**src/rtl/cw_restore.sv**
```systemverilog
// Codeword restore: scatters a hard-decision codeword from the reordered (lambda2) domain
// back to original order, one position per cycle, flagging any index that breaks the permutation.
module cw_restore #(
  parameter int N     = 8,
  parameter int IDX_W = $clog2(N)
) (
  input  logic               clk,
  input  logic               rst_n,
  input  logic               in_valid,
  output logic               in_ready,
  input  logic [N-1:0]       c_flat,
  input  logic [N*IDX_W-1:0] lambda2_flat,
  output logic               out_valid,
  input  logic               out_ready,
  output logic [N-1:0]       x_flat,
  output logic               perm_err
);

  typedef enum logic [1:0] {IDLE, SCATTER, DONE} state_t;

  localparam logic [IDX_W:0]   N_EXT = (IDX_W+1)'(N);
  localparam logic [IDX_W-1:0] LAST  = IDX_W'(N - 1);

  state_t             state_q, state_d;
  logic [N-1:0]       c_q, c_d;
  logic [N*IDX_W-1:0] lam_q, lam_d;
  logic [N-1:0]       x_q, x_d;
  logic [N-1:0]       seen_q, seen_d;
  logic               err_q, err_d;
  logic [IDX_W-1:0]   cnt_q, cnt_d;
  logic [IDX_W-1:0]   idx;
  logic               in_range;

  always_comb begin
    state_d  = state_q;
    c_d      = c_q;
    lam_d    = lam_q;
    x_d      = x_q;
    seen_d   = seen_q;
    err_d    = err_q;
    cnt_d    = cnt_q;
    idx      = lam_q[int'(cnt_q)*IDX_W +: IDX_W];
    in_range = ({1'b0, idx} < N_EXT);

    case (state_q)
      IDLE: begin
        if (in_valid) begin
          c_d     = c_flat;
          lam_d   = lambda2_flat;
          x_d     = '0;
          seen_d  = '0;
          err_d   = 1'b0;
          cnt_d   = '0;
          state_d = SCATTER;
        end
      end
      SCATTER: begin
        // Out-of-range or repeated targets only raise the error; the first write to a slot wins.
        if (in_range && !seen_q[idx]) begin
          x_d[idx]    = c_q[cnt_q];
          seen_d[idx] = 1'b1;
        end else begin
          err_d = 1'b1;
        end
        if (cnt_q == LAST) begin
          cnt_d   = '0;
          state_d = DONE;
        end else begin
          cnt_d = cnt_q + IDX_W'(1);
        end
      end
      DONE: begin
        if (out_ready) state_d = IDLE;
      end
      default: state_d = IDLE;
    endcase
  end

  always_ff @(posedge clk or negedge rst_n) begin
    if (!rst_n) begin
      state_q <= IDLE;
      c_q     <= '0;
      lam_q   <= '0;
      x_q     <= '0;
      seen_q  <= '0;
      err_q   <= 1'b0;
      cnt_q   <= '0;
    end else begin
      state_q <= state_d;
      c_q     <= c_d;
      lam_q   <= lam_d;
      x_q     <= x_d;
      seen_q  <= seen_d;
      err_q   <= err_d;
      cnt_q   <= cnt_d;
    end
  end

  assign in_ready  = (state_q == IDLE);
  assign out_valid = (state_q == DONE);
  assign x_flat    = x_q;
  assign perm_err  = err_q;

endmodule

```
**config.mk**
```make
export PLATFORM = asap7
export DESIGN_NAME = cw_restore
export DESIGN_NICKNAME = d
export VERILOG_FILES = /design/src/rtl/cw_restore.sv
export SDC_FILE = /design/constraint.sdc
export NUM_CORES = 1
export LEC_CHECK = 0
export ABC_AREA = 0
export BUFFER_PORTS_ARGS = -buffer_cell BUFx2_ASAP7_75t_R
export CAP_MARGIN = 15
export CORE_MARGIN = 2
export CORE_UTILIZATION = 40
export CORNER = TC
export DETAILED_ROUTE_END_ITERATION = 6
export GPL_ROUTABILITY_DRIVEN = 0
export MAX_ROUTING_LAYER = M5
export PLACE_DENSITY_LB_ADDON = 0.25
export SYNTH_ARGS = -nofsm -noshare
export SYNTH_HDL_FRONTEND = slang
export SYNTH_SLANG_ARGS = --single-unit
```
**constraint.sdc**
```tcl
# times in ps, capacitances in fF
create_clock -name clk -period 450 [get_ports clk]
set_clock_uncertainty 20 [all_clocks]
set_input_delay 90 -clock clk [delete_from_list [all_inputs] [get_ports clk]]
set_output_delay 90 -clock clk [all_outputs]
set_load 10 [all_outputs]
```
==> results of run 1 <==
flip-flops by register name, summed over array words and instances, names as in the netlist:
| name | flops |
|---|---|
| perm_err | 1 |
| c_q | 8 |
| state_q | 2 |
| lam_q | 24 |
| seen_q | 8 |
| cnt_q | 3 |
| x_flat | 8 |
placed cells by master (no fill, tap or decap), types with 2 or more instances in the layout:
| cell | n |
|---|---|
| AND2x2 | 20 |
| BUFx6f | 2 |
| OA211x2 | 16 |
| OR4x1 | 3 |
| NAND2x1 | 29 |
| BUFx3 | 6 |
| AND3x1 | 5 |
| INVx1 | 30 |
| AO32x2 | 8 |
| NOR2x1 | 24 |
| OA21x2 | 7 |
| NOR3x1 | 6 |
| TIEHIx1 | 54 |
| OAI22x1 | 2 |
| OAI21x1 | 10 |
| OA33x2 | 2 |
| OR3x1 | 10 |
| DFFASRHQNx1 | 54 |
| BUFx2 | 52 |
| AO21x1 | 33 |
| AND4x1 | 2 |
cell families (layout without fill, tap and decap cells):
family                 after synthesis  count (layout)  share of synthesized area [%]
AO/OA/AOI/OAI                       82              82                           21.1
buffers and inverters               48              94                           7.91
flip-flops                          54              54                           48.5
other                                1              54                          0.104
AND/OR/NAND/NOR                    102             102                           22.4
worst register-to-register path, delay by kind of cell (launching register included):
family	cells	stage delay, ps
and+or+nand+nor	4	140
DFF	1	70
buffers and inverters	1	42
AOI/OAI and AO/OA	4	135
cell type report:
class                           instances  share of cell area [%]
Multi-Input combinational cell        184                    37.0
Inverter                               32                    2.90
Timing Repair Buffer                   54                    8.39
Sequential cell                        54                    41.2
Tie cell                               54                    4.75
Clock inverter                          1                   0.235
Clock buffer                            7                    1.23
Tap cell                               74                    4.34
metal layers:
metal | wire length, microns | track usage (%)
M6 | 0 | -
M4 | 75 | 2.08
M5 | 34 | 1.51
M3 | 374 | 8.98
M2 | 331 | 11.0
M7 | 0 | -
path summary, 6_finish.rpt:
kind,start,endpoint
worst min register to register,seen_q[3],seen_q[3]
max in group asynchronous,rst_n,lam_q[1]
worst max-delay path,cnt_q[1],x_flat[6]
worst min-delay path,lambda2_flat[14],lam_q[14]
min in group asynchronous,rst_n,cnt_q[2]
worst max register to register,cnt_q[1],x_flat[6]
through the flow:
stage	area (sq um)	util, %	power, mW	cells	worst slack [ps]
2_1_floorplan	44.5	-	0.729	340	45.7
3_3_place_gp	49.0	48.0	0.772	452	42.3
3_5_place_dp	49.0	48.0	0.775	452	37.2
4_1_cts	49.7	48.7	0.841	460	28.5
5_1_grt	49.7	48.7	0.872	460	14.6
6_report	49.7	48.7	0.836	460	29.9
power groups by stage:
stage / combinational [mW] / clock, mW / sequential (mW)
2_1_floorplan: 0.463 / 0 / 0.265
3_3_place_gp: 0.499 / 0 / 0.272
3_5_place_dp: 0.503 / 0 / 0.272
4_1_cts: 0.504 / 0.0695 / 0.267
5_1_grt: 0.529 / 0.0727 / 0.271
6_report: 0.503 / 0.0678 / 0.266
==> run summary, run 1 <==
FFs w/ async S/R, synth = 100%
CTS tree = done
final setup fails = 0
fraction of layout cells with a size suffix above 1 = 31.6%
Slew Viols, Final = 0
area leader, netlist = DFFASRHQNx1
total congestion overflow = 0
area of the multi-input gates = 18.4 sq um
postcts setup bufs = 0
post-route minimum period = 420 ps
sequential share of power = 31.8%
CP max-delay cell = DFFASRHQNx1
hold path depth = 2
clock transition at the registers of the reported paths = 51 ps
Max Fclk = 2.38 GHz
synth warn = 1
clk sinks = 54
PostCTS Resize Cnt = 0
Crit Path Max Fanout = 19
FP Rows = 37
Clock power frac = 8.1%
Leakage = 31.0 nW
critical path class = flop to flop
Die Wd = 14.3 microns
Syn-to-layout area delta = 17.7%
register area share after synthesis = 48.5%
Routed WL = 815 microns
iteration-0 DRC count of the detailed router = 65
critical path, cell by cell = BUFx3 -> NAND2x1 -> OA211x2 -> OR3x1 -> AO211x2 -> OA33x2 -> AND4x1 -> AND4x2 -> AO32x2
logic gate share of total power = 60.1%
Worst-Margin Slew = 241 ps
ANT nets after route = 0
Required @ worst endpoint = 473 ps
relative slew slack = 24.7%
max incr delay on CP = 70 ps
Fin. Hold Viols = 0
cells after synthesis = 287
Detailed Place HPWL = 623 microns
via count = 2856
DIE HEIGHT = 14.3 microns
CP Buf/Inv Count = 1
Synth top cells by count = DFFASRHQNx1, AO21x1, INVx1, NAND2x1, NOR2x1
root buffer cell = BUFx2
initial core utilization = 41.4%
Synth top area share = 48.5%
core area = 102 sq um
Sw Ratio = 44.1%
final period utilization = 93.3%
flop2flop setup slack = 30 ps
drt wl/cell = 1.77 microns
worst skew pair latency = 61 ps
GRT Total Usage = 6.25%
die area = 204 sq um
Fin Hold WS = 18.9 ps
number of I/O pins = 47
Peak VDD IR = 5030 uV
Synth Flop Type = DFFASRHQNx1
delay-heaviest family, CP = simple AND/OR/NAND/NOR gates
count leader, synth = DFFASRHQNx1
pin count of the biggest net entering global routing = 58
CTS H-tree lvls = 2
most area-consuming cells after synthesis = DFFASRHQNx1, AO21x1, NAND2x1
diode count = 0
Vias/cell = 6.21
max-cap viol count = 0
Synth cell types = 31
first-pass GRT wire length = 1.31 mm
fill count = 572
Final TNS setup = 0 ps
vias in the first global route = 2627
Power Dens Cells = 16800 mW/mm^2
P_sw = 0.369 mW
drt drc = 0
register area = 20.5 sq um
synthesized cell area = 42.2 sq um
status = complete, no violations
Avg Synthesized Cell Area = 0.147 sq um
Int Power = 0.467 mW
DRT Pass-1 Iters = 4
CP Data Arrival Time = 443 ps
FF+latch count, synth = 54
critical path depth = 9
port bufs = 46
HP Class = input pin to flop
CTS Buf Count = 5
fin nets = 421
largest buffer count on any clock path = 2
Worst Setup End Kind = flop
hold buffers post-CTS = 0
crit path launch type = flop
r2r worst-path depth = 9
RSZ-0062 raised after global routing = false
No activity file was read; power rests on OpenSTA's default activity.
==> run 2: changes to the inputs <==
--- a/config.mk
+++ b/config.mk
@@ -9,5 +9,5 @@
 export BUFFER_PORTS_ARGS = -buffer_cell BUFx2_ASAP7_75t_R
 export CAP_MARGIN = 15
-export CORE_MARGIN = 2
+export CORE_MARGIN = 1
 export CORE_UTILIZATION = 40
 export CORNER = TC
@@ -16,4 +16,5 @@
 export MAX_ROUTING_LAYER = M5
 export PLACE_DENSITY_LB_ADDON = 0.25
+export RECOVER_POWER = 100
 export SYNTH_ARGS = -nofsm -noshare
 export SYNTH_HDL_FRONTEND = slang
==> constraint.sdc (replaced) <==
# times in ps, capacitances in fF
create_clock -name clk -period 450 [get_ports clk]
set_clock_uncertainty 20 [all_clocks]
set_input_delay 45 -clock clk [delete_from_list [all_inputs] [get_ports clk]]
set_output_delay 45 -clock clk [all_outputs]
set_load 10 [all_outputs]
==> run 2 against run 1 <==
Net effect: die area shrank 26%; sequential power about the same; fmax down 1.9%; register-to-register slack got worse by 8 ps.
==> run summary, run 2 (synthesis results as in run 1) <==
status = complete, no violations
M2 wire length = 342 microns
Post-DP Area = 48.9 sq um
initial core utilization = 41.4%
Detailed Place HPWL = 579 microns
CTS H-tree lvls = 2
Crit Path Max Fanout = 19
via count = 3038
core area = 102 sq um
clock transition at the registers of the reported paths = 46 ps
clk sinks = 54
final setup fails = 0
Largest Register = lam_q
Required @ worst endpoint = 473 ps
Leakage = 34.2 nW
RSZ-0062 raised after global routing = false
fill count = 586
CTS tree = done
r2r endpoint = x_flat[5]
max-cap viol count = 0
HP Class = input pin to asynchronous set/reset pin
Setup crit end = x_flat[5]
Slew Viols, Final = 0
largest buffer count on any clock path = 2
iteration-0 DRC count of the detailed router = 55
Routed WL = 815 microns
wire length on M3 = 396 microns
Worst-Margin Slew = 252 ps
wire length on M4 = 51 microns
postcts setup bufs = 0
Worst Setup End Kind = flop
area of the multi-input gates = 18.4 sq um
fraction of layout cells with a size suffix above 1 = 39.4%
GRT Total Usage = 9.29%
Power Dens Cells = 15900 mW/mm^2
first-pass GRT wire length = 1.41 mm
FP Rows = 37
register area = 20.5 sq um
DIE HEIGHT = 12.3 microns
PostCTS Resize Cnt = 0
Final TNS setup = 0 ps
post-route minimum period = 428 ps
reg2reg start = cnt_q[1]
total congestion overflow = 0
relative slew slack = 21.4%
crit path launch type = flop
drt drc = 0
Max Fclk = 2.33 GHz
Fin. Hold Viols = 0
flop2flop setup slack = 22 ps
max reg flops = 24
die area = 151 sq um
final period utilization = 95.2%
CP startpoint = cnt_q[1]
CTS Buf Count = 5
r2r worst-path depth = 10
most common cell after layout, fill and taps aside = BUFx2
DRT Pass-1 Iters = 4
Syn-to-layout area delta = 26.3%
number of I/O pins = 47
ANT nets after route = 0
root buffer cell = BUFx2
Final Cell Area = 53.3 sq um
fin nets = 471
critical path class = flop to flop
pin count of the biggest net entering global routing = 58
drt wl/cell = 1.60 microns
worst skew pair latency = 60 ps
Peak VDD IR = 5180 uV
diode count = 0
CP Data Arrival Time = 452 ps
Vias/cell = 5.96
Die Wd = 12.3 microns
vias in the first global route = 2970
most frequent cells in the layout = BUFx2, DFFASRHQNx1, TIEHIx1
port bufs = 46
[run 2: changes by cell type in the layout (fill, tap and decap cells not counted)]
cell,delta
BUFx2,+54
BUFx3,-3
BUFx10,+1
BUFx6f,-1
INVx6,-1
[run 2: critical path: stages (launching register included)]
cell,delay [ps]
DFFASRHQNx1,69
BUFx3,42
NAND2x1,14
OA211x2,43
OR3x1,41
AO22x1,36
OA33x2,41
AND4x1,22
BUFx2,29
NAND2x1,21
AO32x2,30
[run 2: metal layers]
metal / GRT usage [%] / vias to the layer above / part of all wire [%]
M6: - / 0 / 0
M2: 16.5 / 1676 / 42
M3: 14.2 / 121 / 49
M4: 2.21 / 27 / 6.3
M5: 1.90 / 0 / 2.9
M7: - / - / 0
M1: - / 1214 / -
[run 2: what timing repair did]
action / CTS / global route
setup endpoints to repair: 0 / 0
hold buffers: 51 / 0
endpoints found under the hold margin: 36 / 0
[run 2: power breakdown]
group / internal (mW) / total, mW / switching (mW)
logic: 0.220 / 0.506 / 0.285
clock network: 0.0302 / 0.0737 / 0.0434
registers: 0.225 / 0.266 / 0.0408
total: 0.476 / 0.845 / 0.369
[run 2: cell type report]
class,instances,share of cell area [%]
sequential,54,38.4
multi-input combinational,184,34.5
tie,54,4.43
tap,74,4.05
inverter,32,2.71
clock buffer,8,1.53
timing repair buffer,104,14.4
[run 2: how the worst min path moves through the flow]
stage,start,to,cells past startpoint,slack (ps)
CTS,in_valid,perm_err,5,3
global route,in_valid,perm_err,5,1
global placement,seen_q[1],seen_q[1],1,38
finish,rst_n,perm_err,1,3
floorplan,rst_n,c_q[0],0,4
detailed placement,seen_q[2],seen_q[2],1,38
[run 2: per-stage QoR]
step                      util, %  hold WS [ps]  cells  total power, mW  worst slack [ps]
after floorplan                 -          3.84    340            0.729              45.7
after global placement       47.9          37.9    451            0.770              39.7
after detailed placement     47.9          37.8    451            0.774              34.2
after CTS                    52.4          3.10    510            0.852              25.7
after global routing         52.3          1.48    510            0.884              8.09
final                        52.3          3.31    510            0.845              21.6
==> run 3: changes to the inputs <==
Settings changed: GPL_TIMING_DRIVEN set to 0, MAX_ROUTING_LAYER M5 to not set.
==> run 3 against run 2 <==
Net effect: global-route usage decreased by 2.1 points; power rose by 1.6%; fmax decreased by 1.6%; sequential power about the same; critical path depth rose by 1; register-to-register slack worse by 7 ps; hold slack got worse by 1.9 ps; worst setup slack lost 7.0 ps; critical path type unchanged.
==> run summary, run 3 (synthesis results as in run 1) <==
Routed WL = 836 microns
worst skew pair latency = 58 ps
max-cap viol count = 0
Syn-to-layout area delta = 28.6%
most common cell after layout, fill and taps aside = BUFx2
Max Fclk = 2.30 GHz
Peak VDD IR = 5120 uV
status = complete, no violations
Vias/cell = 5.98
CTS H-tree lvls = 2
DIE HEIGHT = 12.3 microns
via count = 3097
Required @ worst endpoint = 472 ps
wire length on M3 = 425 microns
CTS Buf Count = 5
Worst Setup End Kind = flop
postcts setup bufs = 0
CP Data Arrival Time = 457 ps
FP Rows = 37
GRT Total Usage = 7.15%
wire length on M4 = 71 microns
core area = 102 sq um
port bufs = 46
Fin. Hold Viols = 0
drt drc = 0
final setup fails = 0
Leakage = 35.8 nW
CTS tree = done
post-route minimum period = 435 ps
Largest Register = lam_q
Worst-Margin Slew = 254 ps
fin nets = 480
crit path launch type = flop
clock transition at the registers of the reported paths = 44 ps
number of I/O pins = 47
root buffer cell = BUFx2
Final TNS setup = 0 ps
clk sinks = 54
ANT nets after route = 0
HP Class = input pin to asynchronous set/reset pin
initial core utilization = 41.4%
critical path class = flop to flop
fraction of layout cells with a size suffix above 1 = 40.8%
RSZ-0062 raised after global routing = false
final period utilization = 96.8%
DRT Pass-1 Iters = 4
fill count = 556
Pwr Total = 0.858 mW
drt wl/cell = 1.61 microns
Detailed Place HPWL = 628 microns
most frequent cells in the layout = BUFx2, DFFASRHQNx1, TIEHIx1
Die Wd = 12.3 microns
Crit Path Max Fanout = 10
r2r worst-path depth = 11
Power Dens Cells = 15800 mW/mm^2
Final Core Density = 53.3%
vias in the first global route = 3066
pin count of the biggest net entering global routing = 55
relative slew slack = 20.5%
Slew Viols, Final = 0
iteration-0 DRC count of the detailed router = 97
M2 wire length = 314 microns
max reg flops = 24
total congestion overflow = 0
largest buffer count on any clock path = 2
die area = 151 sq um
first-pass GRT wire length = 1.40 mm
diode count = 0
run 3: cell types whose count changed in the layout (fill, tap and decap cells not counted), sizes merged:
cell and change:
BUF +8
run 3: final timing paths:
kind	start	endpoint	slack, ps
max	cnt_q[1]	x_flat[6]	15
min	rst_n	lam_q[21]	1
max in group asynchronous	rst_n	lam_q[7]	345
max reg2reg	cnt_q[1]	x_flat[6]	15
min in group clk	in_valid	perm_err	5
min reg2reg	seen_q[3]	seen_q[3]	36
run 3: layout make-up:
cell class                      count  area, sq um  area share, %
Buffer                             16         1.90           3.49
Tie cell                           54         2.36           4.35
Multi-Input combinational cell    184         18.4           33.9
Tap cell                           74         2.16           3.97
Sequential cell                    54         20.5           37.7
Inverter                           32         1.44           2.66
Timing Repair Buffer               97         7.07           13.0
Clock buffer                        7        0.510          0.940
run 3: stage by stage:
step	hold slack [ps]	std cells	area, sq um	worst slack, ps
final	1.39	518	54.3	14.6
after global routing	3.16	518	54.3	4.67
after CTS	4.19	518	54.3	10.2
after detailed placement	37.5	460	50.1	16.1
after global placement	37.5	460	50.1	20.8
after floorplan	3.84	340	44.5	45.7
run 3: power by group:
| group | internal [mW] | total [mW] | switching [mW] | leakage (nW) |
|---|---|---|---|---|
| Sequential | 0.225 | 0.266 | 0.0410 | 8.99 |
| Clock | 0.0158 | 0.0566 | 0.0408 | 0.477 |
| Combinational | 0.242 | 0.535 | 0.293 | 26.3 |
run 3: worst max-delay path, cell delays in order, from the launching register on:
cell	delay [ps]
DFFASRHQNx1	75
BUFx12f	28
BUFx12f	20
NAND2x1	9
OA211x2	31
OR3x1	28
AO22x2	33
OA33x2	28
AND4x1	34
BUFx6f	25
AND4x2	49
AO32x2	35
run 3: layer usage:
layer / GRT usage [%] / share of wire, % / vias to the layer above
M3: 15.3 / 51 / 162
M1: - / - / 1231
M5: 1.73 / 2.9 / 0
M7: 0 / 0 / -
M4: 2.34 / 8.5 / 30
M6: 0 / 0 / 0
M2: 15.4 / 38 / 1674
run 3: what timing repair did:
action,in CTS,in global routing
endpoints found under the hold margin,36,0
endpoints found under the setup margin,0,2
gates resized for setup,0,1
hold buffers,51,0
